--- config.mk ---
export PLATFORM = asap7
export DESIGN_NAME = vga_scan_gen
export DESIGN_NICKNAME = d
export VERILOG_FILES = /design/src/rtl/vga_scan_gen.sv
export SDC_FILE = /design/constraint.sdc
export NUM_CORES = 1
export LEC_CHECK = 0
export ABC_CLOCK_PERIOD_IN_PS = 400
export BUFFER_PORTS_ARGS = -buffer_cell BUFx2_ASAP7_75t_R
export CAP_MARGIN = 30
export CORE_MARGIN = 3
export CORE_UTILIZATION = 35
export CORNER = TC
export CTS_BUF_LIST = BUFx4_ASAP7_75t_R BUFx8_ASAP7_75t_R
export DETAILED_ROUTE_END_ITERATION = 8
export PLACE_DENSITY = 0.54
export SYNTH_ARGS = -nofsm -noshare
export SYNTH_HDL_FRONTEND = slang
export SYNTH_SLANG_ARGS = --single-unit
export TNS_END_PERCENT = 1
--- constraint.sdc ---
# times in ps, capacitances in fF
create_clock -name clk -period 400 [get_ports clk]
set_clock_uncertainty 10 [all_clocks]
set_input_delay 60 -clock clk [delete_from_list [all_inputs] [get_ports clk]]
set_output_delay 60 -clock clk [all_outputs]
set_load 2 [all_outputs]
--- src/rtl/vga_scan_gen.sv ---
// Raster timing generator for the 640x480 VGA path: pixel-rate enable,
// visible-area coordinates, active-low syncs and line/frame boundary strobes.
module vga_scan_gen #(
    parameter int H_ACTIVE = 640,
    parameter int H_FP     = 16,
    parameter int H_SYNC   = 96,
    parameter int H_BP     = 48,
    parameter int V_ACTIVE = 480,
    parameter int V_FP     = 10,
    parameter int V_SYNC   = 2,
    parameter int V_BP     = 33,
    parameter int CLK_DIV  = 2
) (
    input  logic       clk,
    input  logic       reset,
    output logic       pix_tick,
    output logic [9:0] col,
    output logic [8:0] row,
    output logic       video_on,
    output logic       hsync,
    output logic       vsync,
    output logic       line_start,
    output logic       frame_start
);

    localparam int H_TOTAL = H_ACTIVE + H_FP + H_SYNC + H_BP;
    localparam int V_TOTAL = V_ACTIVE + V_FP + V_SYNC + V_BP;
    localparam int HW      = $clog2(H_TOTAL + 1);
    localparam int VW      = $clog2(V_TOTAL + 1);
    localparam int DW      = (CLK_DIV > 1) ? $clog2(CLK_DIV) : 1;

    localparam logic [DW-1:0] DIV_LAST = DW'(CLK_DIV - 1);
    localparam logic [HW-1:0] H_LAST   = HW'(H_TOTAL - 1);
    localparam logic [VW-1:0] V_LAST   = VW'(V_TOTAL - 1);
    localparam logic [HW-1:0] H_VIS    = HW'(H_ACTIVE);
    localparam logic [VW-1:0] V_VIS    = VW'(V_ACTIVE);
    localparam logic [HW-1:0] HS_BEG   = HW'(H_ACTIVE + H_FP);
    localparam logic [HW-1:0] HS_END   = HW'(H_ACTIVE + H_FP + H_SYNC);
    localparam logic [VW-1:0] VS_BEG   = VW'(V_ACTIVE + V_FP);
    localparam logic [VW-1:0] VS_END   = VW'(V_ACTIVE + V_FP + V_SYNC);

    logic [DW-1:0] div_r;
    logic [DW-1:0] div_s;
    logic [HW-1:0] h_r;
    logic [HW-1:0] h_s;
    logic [VW-1:0] v_r;
    logic [VW-1:0] v_s;
    logic          run_r;
    logic          h_wrap_s;
    logic          v_wrap_s;
    logic          vis_s;

    // Next-state counters; run_r holds the divider for one cycle after reset
    // so that (0,0) is presented for a full CLK_DIV clks before the first tick.
    always_comb begin
        div_s    = div_r;
        h_s      = h_r;
        v_s      = v_r;
        h_wrap_s = 1'b0;
        v_wrap_s = 1'b0;
        if (run_r) begin
            if (div_r == DIV_LAST) begin
                div_s = '0;
            end else begin
                div_s = div_r + DW'(1);
            end
        end else begin
            div_s = div_r;
        end
        if (pix_tick) begin
            if (h_r == H_LAST) begin
                h_s      = '0;
                h_wrap_s = 1'b1;
                if (v_r == V_LAST) begin
                    v_s      = '0;
                    v_wrap_s = 1'b1;
                end else begin
                    v_s = v_r + VW'(1);
                end
            end else begin
                h_s = h_r + HW'(1);
            end
        end else begin
            h_s = h_r;
        end
        vis_s = (h_s < H_VIS) && (v_s < V_VIS);
    end

    // State and output registers; outputs decode the next-state counters.
    always_ff @(posedge clk) begin
        if (reset) begin
            div_r       <= '0;
            h_r         <= '0;
            v_r         <= '0;
            run_r       <= 1'b0;
            pix_tick    <= 1'b0;
            col         <= 10'd0;
            row         <= 9'd0;
            video_on    <= 1'b0;
            hsync       <= 1'b1;
            vsync       <= 1'b1;
            line_start  <= 1'b0;
            frame_start <= 1'b0;
        end else begin
            div_r       <= div_s;
            h_r         <= h_s;
            v_r         <= v_s;
            run_r       <= 1'b1;
            pix_tick    <= (div_s == DIV_LAST);
            video_on    <= vis_s;
            col         <= vis_s ? 10'(h_s) : 10'd0;
            row         <= vis_s ? 9'(v_s) : 9'd0;
            hsync       <= !((h_s >= HS_BEG) && (h_s < HS_END));
            vsync       <= !((v_s >= VS_BEG) && (v_s < VS_END));
            line_start  <= h_wrap_s;
            frame_start <= v_wrap_s;
        end
    end

endmodule

==> results.json, run 1 <==
{
  "avgViaCountPerCell": 5.424,
  "synth.net_count": 202,
  "die_area_um2": 224.0,
  "syn_to_final_growth_pct": 18.91,
  "crit_family": "simple AND/OR/NAND/NOR gates",
  "regArea_um2": 13.41,
  "ys_seq_area_frac": 0.4767,
  "ys_seq_elements": 46,
  "multiInputGateArea_um2": 12.28,
  "synth_cells": 200,
  "critPathKind": "reg -> reg",
  "hold_viol_final": 0,
  "slew_viol_final": 0,
  "fin_crit_sh": 0.9639,
  "boundaryPins": 27,
  "routedWlPerCell_um": 1.544,
  "end_kind": "flip-flop",
  "clockRootBuffer": "BUFx4",
  "fin_crit_ps": 385.6,
  "outcome": "finished clean",
  "syn_area_um2": 28.14,
  "grt_max_degree": 19,
  "num_vias": 1676,
  "cts_post_setup_buffers_inserted": 0,
  "relSlewSlack": 0.8284,
  "num_antenna_cells": 0,
  "n_fill_cell": 390,
  "start_util": 0.3655,
  "final_nets": 246,
  "peakVddDrop_mv": 1.729,
  "tns_ps": 0,
  "numCtsBuffers": 5,
  "drc": 0,
  "dp.final_hpwl_um": 381,
  "die_height_um": 14.97,
  "portBuffers": 26,
  "slowest_delay_ps": 65,
  "worstMarginPinSlew_ps": 54.90,
  "cts.reportedPaths.clkPinSlew_ps": 26,
  "cts_resized": 0,
  "die_width_um": 14.97,
  "finish.utilization": 0.4347,
  "place.gp.congestion": 0.5119,
  "drt_pass1_iterations": 2,
  "cts_sinks": 46,
  "fmax_ghz": 2.594,
  "min_path_type": "in -> reg",
  "gr-total-overflow": 0,
  "setup_viol": 0,
  "crit_buf_inv": 2,
  "ys_warn_count": 1,
  "cts-hold-fix-buffers": 0,
  "power.leakage_uw": 0.03323,
  "drv_cap": 0,
  "critPathSlowestCell": "OR5x1",
  "rsz0062_at_grt": "no",
  "rows": 32,
  "crit_chain": "OR5x1, BUFx3, OR5x1, XOR2x2, NAND3x1, AND4x1, BUFx6f, AND4x2",
  "grt_pass1_wl_um": 776,
  "startpoint_type": "flip-flop",
  "synth_area_per_cell_um2": 0.1407,
  "holdWs_ps": 21.84,
  "postRouteAntennaNets": 0,
  "crit_fanout": 11,
  "powerDensity_nw_per_um2": 6820,
  "grt_pass1_vias": 1638,
  "grt_usage": 0.02697,
  "first_iter_violations": 52,
  "cp.arrival_ps": 421,
  "cts_tree": "done",
  "cp.required_ps": 435,
  "drive_above_1_share": 0.3918,
  "clockBufferDepth": 2,
  "routed_wl_um": 477,
  "yosys.cell_types.count": 27,
  "critPathMostFrequentCell": "OR5x1",
  "htreeDepth": 2,
  "clk_latency_ps": 57,
  "core_area_um2": 76.98
}
==> state kept, by name (all words and copies together), names as in the netlist <==
signal,cells
col,10
h_r,10
v_r,10
row,9
div_r,1
frame_start,1
hsync,1
line_start,1
run_r,1
video_on,1
vsync,1
==> stage by stage <==
stage	worst slack, ps	instance area, um^2	power (uW)	cells
3_3_place_gp	17.09	32.62	157.2	301
4_1_cts	14.51	33.46	230.3	309
6_report	14.44	33.46	228.2	309
5_1_grt	1.869	33.46	234.9	309
2_1_floorplan	19.93	28.14	154.8	200
3_5_place_dp	13.38	32.62	157.2	301
==> logic make-up (layout without fill, tap and decap cells) <==
logic type | count (synthesis) | after routing | synth area share
AOI/OAI and AO/OA | 12 | 12 | 0.04508
xor gates and xnor gates | 14 | 14 | 0.08031
and+or+nand+nor | 86 | 86 | 0.3109
DFF | 46 | 46 | 0.4767
buffers and inverters | 42 | 87 | 0.08705
==> layer usage <==
metal	wire, um	vias up	part of all wire	global-route usage
M1	-	725	-	-
M2	203	857	0.43	0.05872
M3	227	75	0.48	0.05079
M4	32	19	0.067	0.01230
M5	13	0	0.027	0.009499
M6	0	0	0	0
M7	0	-	0	0
==> power breakdown <==
part | switching (uW) | leakage (uW) | internal, uW
Sequential | 0.764 | 0.0101 | 138
Combinational | 6.50 | 0.0221 | 6.23
Clock | 41.1 | 0.00101 | 36.1
==> synthesized netlist by cell type <==
cell	instances	share of area
DFFHQNx1	46	0.48
INVx1	35	0.054
AND2x2	14	0.044
AND3x1	11	0.034
OR4x1	10	0.036
AND2x4	9	0.047
NOR2x1	9	0.028
XOR2x2	9	0.051
NAND2x1	7	0.022
OR3x1	7	0.022
OAI21x1	5	0.021
AND4x1	4	0.015
AO21x1	4	0.012
OR2x2	4	0.012
OR5x1	4	0.017
XNOR2x2	4	0.023
BUFx2	3	0.0078
BUFx6f	3	0.016
NAND3x1	3	0.017
AND4x2	2	0.0083
AND5x1	1	0.0041
AOI21x1	1	0.0041
BUFx12f	1	0.0093
NOR3x1	1	0.0057
OA211x2	1	0.0041
OA21x2	1	0.0036
XNOR2x1	1	0.0062
==> path summary, 6_finish.rpt <==
kind	startpoint	cells after the start	slack, ps	end
hold reg to reg	h_r[9]$_SDFF_PP0_	2	70	col[8]$_SDFF_PP0_
setup reg to reg	h_r[3]$_SDFF_PP0_	8	14	row[0]$_SDFF_PP0_
setup / recovery	h_r[3]$_SDFF_PP0_	8	14	row[0]$_SDFF_PP0_
hold / removal	reset	2	22	v_r[1]$_SDFF_PP0_
==> final cells by class <==
class                      count  share of cell area
tap                           64             0.05577
inverter                      35             0.04575
clock inverter                 1            0.001743
sequential                    46              0.4009
multi-input combinational    112              0.3669
timing repair buffer          44              0.1054
clock buffer                   7             0.02353
==> placed cells by master, fill, tap and decap left out <==
cell	synthesis	routed
DFFHQNx1	46	46
INVx1	35	35
BUFx2	3	26
BUFx3	0	17
AND2x2	14	14
AND3x1	11	11
OR4x1	10	10
NOR2x1	9	9
XOR2x2	9	9
AND2x4	9	9
NAND2x1	7	7
OR3x1	7	7
BUFx4	0	6
OAI21x1	5	5
OR5x1	4	4
AND4x1	4	4
OR2x2	4	4
XNOR2x2	4	4
AO21x1	4	4
NAND3x1	3	3
AND4x2	2	2
NOR3x1	1	1
XNOR2x1	1	1
OA21x2	1	1
AND5x1	1	1
AOI21x1	1	1
OA211x2	1	1
INVx2	0	1
BUFx8	0	1
BUFx6f	3	1
Power figures use the tool's default switching activity.
==> run 2: changes to the inputs <==
==> config.mk (replaced) <==
export PLATFORM = asap7
export DESIGN_NAME = vga_scan_gen
export DESIGN_NICKNAME = d
export VERILOG_FILES = /design/src/rtl/vga_scan_gen.sv
export SDC_FILE = /design/constraint.sdc
export NUM_CORES = 1
export LEC_CHECK = 0
export ABC_CLOCK_PERIOD_IN_PS = 452
export CAP_MARGIN = 30
export CORE_MARGIN = 3
export CORE_UTILIZATION = 35
export CORNER = TC
export CTS_BUF_LIST = BUFx4_ASAP7_75t_R BUFx8_ASAP7_75t_R
export DETAILED_ROUTE_END_ITERATION = 8
export DONT_BUFFER_PORTS = 1
export PLACE_DENSITY = 0.5
export SYNTH_ARGS = -nofsm -noshare
export SYNTH_HDL_FRONTEND = slang
export SYNTH_SLANG_ARGS = --single-unit
export TNS_END_PERCENT = 1
==> constraint.sdc (replaced) <==
# times in ps, capacitances in fF
create_clock -name clk -period 452 [get_ports clk]
set_clock_uncertainty 10 [all_clocks]
set_input_delay 67.8 -clock clk [delete_from_list [all_inputs] [get_ports clk]]
set_output_delay 67.8 -clock clk [all_outputs]
set_load 2 [all_outputs]
==> run 2 against run 1 <==
Global-route usage barely moved. First-iteration DRC count fell by 44%. Combinational power is 22% lower. Non-clock buffer count down 35. Design area down 8.1%. Setup slack gained 3.3 ps. Clock power shrank 11%. Sequential share of layout area rose by 3.5 points.
==> results.json, run 2 (synthesis gave the netlist of run 1 again) <==
{
  "outcome": "finished clean",
  "reg2reg_slack_ps": 18,
  "worstMarginPinSlew_ps": 87.48,
  "end_kind": "flip-flop",
  "first_iter_violations": 29,
  "gr-total-overflow": 0,
  "cts_tree": "done",
  "routed_wl_um": 497,
  "boundaryPins": 27,
  "fin_crit_sh": 0.9608,
  "cp.required_ps": 488,
  "grt_max_degree": 19,
  "relSlewSlack": 0.7266,
  "m3_usage": 0.05368,
  "crit_fanout": 9,
  "dp.final_hpwl_um": 381.1,
  "startpoint": "h_r[1]$_SDFF_PP0_",
  "rsz0062_at_grt": "no",
  "critPathKind": "reg -> reg",
  "setup_viol": 0,
  "clockBufferDepth": 2,
  "power.leakage_uw": 0.02797,
  "reg.largest.list": "col (10), h_r (10), v_r (10)",
  "placed_cells": 265,
  "avgViaCountPerCell": 5.803,
  "reg2regPathDepth": 8,
  "portBuffers": 0,
  "final_nets": 211,
  "core_area_um2": 76.98,
  "drc": 0,
  "syn_to_final_growth_pct": 9.328,
  "min_path_type": "in -> reg",
  "cts_sinks": 46,
  "rows": 32,
  "clk_latency_ps": 57,
  "postRouteAntennaNets": 0,
  "m2_usage": 0.05494,
  "routedWlPerCell_um": 1.814,
  "r2r_start": "h_r[1]$_SDFF_PP0_",
  "tns_ps": 0,
  "grt-busiest-layer": "M2",
  "drv_cap": 0,
  "wl_m2_um": 199,
  "grt_pass1_wl_um": 779,
  "clockRootBuffer": "BUFx4",
  "slew_viol_final": 0,
  "powerDensity_nw_per_um2": 6550,
  "finalNonFillerCells": 274,
  "place_ws_ps": 18.38,
  "use_m4": 0.01576,
  "die_width_um": 14.97,
  "die_height_um": 14.97,
  "final_cell_mix": "46 x DFFHQNx1, 35 x INVx1, 14 x AND2x2, 11 x AND3x1, 10 x OR4x1",
  "layout_commonest_cell": "DFFHQNx1",
  "fmax_ghz": 2.303,
  "drive_above_1_share": 0.2905,
  "num_vias": 1590,
  "hold_viol_final": 0,
  "peakVddDrop_mv": 1.293,
  "num_antenna_cells": 0,
  "regToRegEndpoint": "row[3]$_SDFF_PP0_",
  "htreeDepth": 2,
  "die_area_um2": 224.0,
  "cts_post_setup_buffers_inserted": 0,
  "wl_m4_um": 44,
  "fin_crit_ps": 434.3,
  "numCtsBuffers": 5,
  "start_util": 0.3655,
  "grt_pass1_vias": 1476,
  "min-delay-start": "reset",
  "place.gp.congestion": 0.5376,
  "m3_length_um": 238,
  "grt_usage": 0.02718,
  "cp.arrival_ps": 471,
  "crit_path_end": "row[3]$_SDFF_PP0_",
  "drt_pass1_iterations": 3,
  "startpoint_type": "flip-flop",
  "cts.reportedPaths.clkPinSlew_ps": 26,
  "worst_slack_ps": 17.71
}
## run 2: cell count changes in the layout (fill, tap and decap cells not counted), sizes merged
cell  before  now
BUF       51   16
## run 2: power breakdown
part | total, uW | switching, uW | internal, uW
clock network | 69.0 | 37.1 | 31.9
logic | 9.96 | 5.34 | 4.60
registers | 123 | 0.835 | 122
total | 201 | 43.3 | 158
## run 2: worst min path at each step
stage | to | depth (start not counted) | slack (ps)
after CTS | hsync$_SDFF_PP1_ | 1 | 13
after global placement | v_r[3]$_SDFF_PP0_ | 1 | 57
after global routing | hsync$_SDFF_PP1_ | 1 | 12
final | hsync$_SDFF_PP1_ | 1 | 15
after detailed placement | v_r[3]$_SDFF_PP0_ | 1 | 57
after floorplan | col[3]$_SDFF_PP0_ | 2 | 59
## run 2: area by class of cell
class,count,area (um^2)
clock buffers,7,0.7873
clock inverters,1,0.05832
fillers,376,46.22
inverters,35,1.531
multi-input cells,112,12.28
flip-flops and latches,46,13.41
well taps,64,1.866
repair buffers,9,0.8311
## run 2: timing repair
item	4_1_cts	5_1_grt
hold buffers	1	0
resized for setup	0	0
endpoints found under the setup margin	0	0
endpoints found under the hold margin	6	0
## run 2: worst max-delay path: stages (launching register included)
cell      delay [ps]
DFFHQNx1          67
OR5x1             64
OR3x1             46
OR4x1             53
NAND3x1           29
OR2x2             25
AND4x1            64
BUFx6f            35
OA211x2           27
## run 2: routing by layer
metal / up-vias / part of all wire
M1: 656 / -
M2: 852 / 0.40
M3: 65 / 0.48
M4: 17 / 0.089
M5: 0 / 0.030
M6: 0 / 0
M7: - / 0
## run 2: through the flow
step	cell area (um^2)	hold slack, ps	power (uW)	utilization
global placement	29.85	56.93	137.2	0.3877
floorplan	28.14	59.27	137.0	-
detailed placement	29.85	57.06	137.3	0.3877
finish	30.76	14.80	201.5	0.3996
CTS	30.76	13.17	203.2	0.3996
global route	30.76	11.84	206.9	0.3996
==> run 3: changes to the inputs <==
--- a/config.mk
+++ b/config.mk
@@ -5,8 +5,9 @@
 export SDC_FILE = /design/constraint.sdc
 export NUM_CORES = 1
 export LEC_CHECK = 0
-export ABC_CLOCK_PERIOD_IN_PS = 452
+export ABC_CLOCK_PERIOD_IN_PS = 530
 export CAP_MARGIN = 30
+export CORE_ASPECT_RATIO = 0.9
 export CORE_MARGIN = 3
 export CORE_UTILIZATION = 35
 export CORNER = TC
==> constraint.sdc (replaced) <==
# times in ps, capacitances in fF
create_clock -name clk -period 530 [get_ports clk]
set_clock_uncertainty 10 [all_clocks]
set_input_delay 106 -clock clk [delete_from_list [all_inputs] [get_ports clk]]
set_output_delay 106 -clock clk [all_outputs]
set_load 2 [all_outputs]
==> run 3 against run 2 <==
Clock power shrank 22%. Utilization shrank 0.38 points. Cell count shrank 3.3%. Register-to-register slack gained 81 ps. Sequential power shrank 15%. Global-route usage shrank 0.17 points. Highest routed layer unchanged. Combinational power shrank 29%. Critical endpoint is now col[5]$_SDFF_PP0_. Power shrank 18%. Setup slack gained 81 ps.
==> results.json, run 3 (synthesis gave the netlist of run 1 again) <==
{
  "drt_pass1_iterations": 2,
  "slowest_delay_ps": 70,
  "crit_family": "simple AND/OR/NAND/NOR gates",
  "syn_to_final_growth_pct": 7.048,
  "end_kind": "flip-flop",
  "place.gp.congestion": 0.5107,
  "wl_m4_um": 50,
  "crit_buf_inv": 1,
  "slew_viol_final": 0,
  "drc": 0,
  "cp.arrival_ps": 468,
  "clockBufferDepth": 2,
  "num_vias": 1533,
  "die_area_um2": 224.1,
  "dp.final_hpwl_um": 377.5,
  "tns_ps": 0,
  "die_width_um": 15.45,
  "fmax_ghz": 2.318,
  "grt_pass1_wl_um": 726,
  "regToRegEndpoint": "col[5]$_SDFF_PP0_",
  "critPathSlowestCell": "DFFHQNx1",
  "core_area_um2": 76.11,
  "place_ws_ps": 96.07,
  "relSlewSlack": 0.7695,
  "p_seq_frac": 0.632,
  "p_comb_frac": 0.043,
  "wl_m2_um": 193,
  "cts.reportedPaths.clkPinSlew_ps": 25,
  "start_util": 0.3697,
  "worst_slack_ps": 98.64,
  "cp.required_ps": 566,
  "htreeDepth": 2,
  "grt_pass1_vias": 1420,
  "min_path_type": "in -> reg",
  "cts-hold-fix-buffers": 0,
  "cts_resized": 0,
  "crit_chain": "OR5x1, OR3x1, OR4x1, NAND3x1, OR2x2, AND4x1, BUFx3, AND4x2",
  "power.leakage_uw": 0.02706,
  "rows": 30,
  "p_int_uw": 131.0,
  "grt_max_degree": 20,
  "m3_length_um": 214,
  "worstMarginPinSlew_ps": 73.77,
  "gr-total-overflow": 0,
  "startpoint_type": "flip-flop",
  "p_total_uw": 165.7,
  "min-delay-start": "reset",
  "die_height_um": 14.51,
  "rsz0062_at_grt": "no",
  "avgViaCountPerCell": 5.785,
  "p_sw_frac": 0.2096,
  "boundaryPins": 27,
  "grt_usage": 0.02546,
  "final_nets": 207,
  "clk_latency_ps": 57,
  "setup_viol": 0,
  "outcome": "finished clean",
  "fin_crit_sh": 0.8139,
  "finish.utilization": 0.3958,
  "cts_tree": "done",
  "power_switching_uw": 34.74,
  "cts_post_setup_buffers_inserted": 0,
  "crit_fanout": 8,
  "reg2regPathDepth": 8,
  "routedWlPerCell_um": 1.804,
  "drive_above_1_share": 0.2732,
  "postRouteAntennaNets": 0,
  "layout_commonest_cell": "DFFHQNx1",
  "num_antenna_cells": 0,
  "peakVddDrop_mv": 1.402,
  "drv_cap": 0,
  "critPathKind": "reg -> reg",
  "min_path_cells": 1,
  "powerDensity_nw_per_um2": 5502,
  "r2r_start": "h_r[0]$_SDFF_PP0_",
  "numCtsBuffers": 5,
  "min_to": "v_r[1]$_SDFF_PP0_",
  "routed_wl_um": 478,
  "reg.largest.list": "col (10), h_r (10), v_r (10)",
  "reg2reg_slack_ps": 99,
  "fin_crit_ps": 431.4,
  "hold_viol_final": 0,
  "cts_sinks": 46,
  "clkPwrFrac": 0.325,
  "final_cell_mix": "46 x DFFHQNx1, 35 x INVx1, 14 x AND2x2, 11 x AND3x1, 10 x OR4x1",
  "first_iter_violations": 29,
  "clockRootBuffer": "BUFx4",
  "portBuffers": 0
}
run 3: cell count changes in the layout (fill, tap and decap cells not counted), sizes merged:
cell / previous run / this run
INV: 36 / 35
BUF: 16 / 12
run 3: worst reg2reg max path: cells and delay by family (launching register included):
kind	cells	stage delay (ps)
DFF	1	70
buffers and inverters	1	38
and+or+nand+nor	7	304
run 3: worst max path at each step:
stage	from	to	slack, ps	cells past startpoint
6_report	h_r[0]$_SDFF_PP0_	col[5]$_SDFF_PP0_	99	8
5_1_grt	h_r[0]$_SDFF_PP0_	col[5]$_SDFF_PP0_	88	8
3_3_place_gp	h_r[0]$_SDFF_PP0_	col[5]$_SDFF_PP0_	100	8
4_1_cts	h_r[0]$_SDFF_PP0_	col[5]$_SDFF_PP0_	99	8
3_5_place_dp	h_r[0]$_SDFF_PP0_	col[5]$_SDFF_PP0_	96	8
2_1_floorplan	div_r$_SDFFE_PP0P_	row[0]$_SDFF_PP0_	150	10
run 3: layer usage:
layer / vias to the layer above / track usage / part of all wire
M1: 647 / - / -
M2: 784 / 0.05284 / 0.40
M3: 81 / 0.04725 / 0.45
M4: 21 / 0.01551 / 0.10
M5: 0 / 0.008705 / 0.042
M6: 0 / 0 / 0
M7: - / 0 / 0
run 3: per-stage QoR:
stage / std cells / instance area [um^2] / hold slack, ps
after floorplan: 200 / 28.14 / 59.27
after global routing: 265 / 30.12 / 28.40
final: 265 / 30.12 / 30.72
after global placement: 258 / 29.41 / 62.76
after CTS: 265 / 30.12 / 31.28
after detailed placement: 258 / 29.41 / 62.82
run 3: power groups by stage:
| stage | Sequential, uW | Combinational (uW) | Clock, uW |
|---|---|---|---|
| final | 105 | 7.10 | 53.8 |
| after global routing | 105 | 7.53 | 57.7 |
| after CTS | 105 | 7.30 | 55.0 |
| after detailed placement | 109 | 7.28 | 0 |
| after global placement | 109 | 7.32 | 0 |
| after floorplan | 109 | 7.72 | 0 |
run 3: final cells by class:
type | count | area, um^2
multi-input cells | 112 | 12.28
flip-flops and latches | 46 | 13.41
repair buffers | 5 | 0.4374
inverters | 35 | 1.531
clock buffers | 7 | 0.7144
fillers | 341 | 45.99
well taps | 60 | 1.750
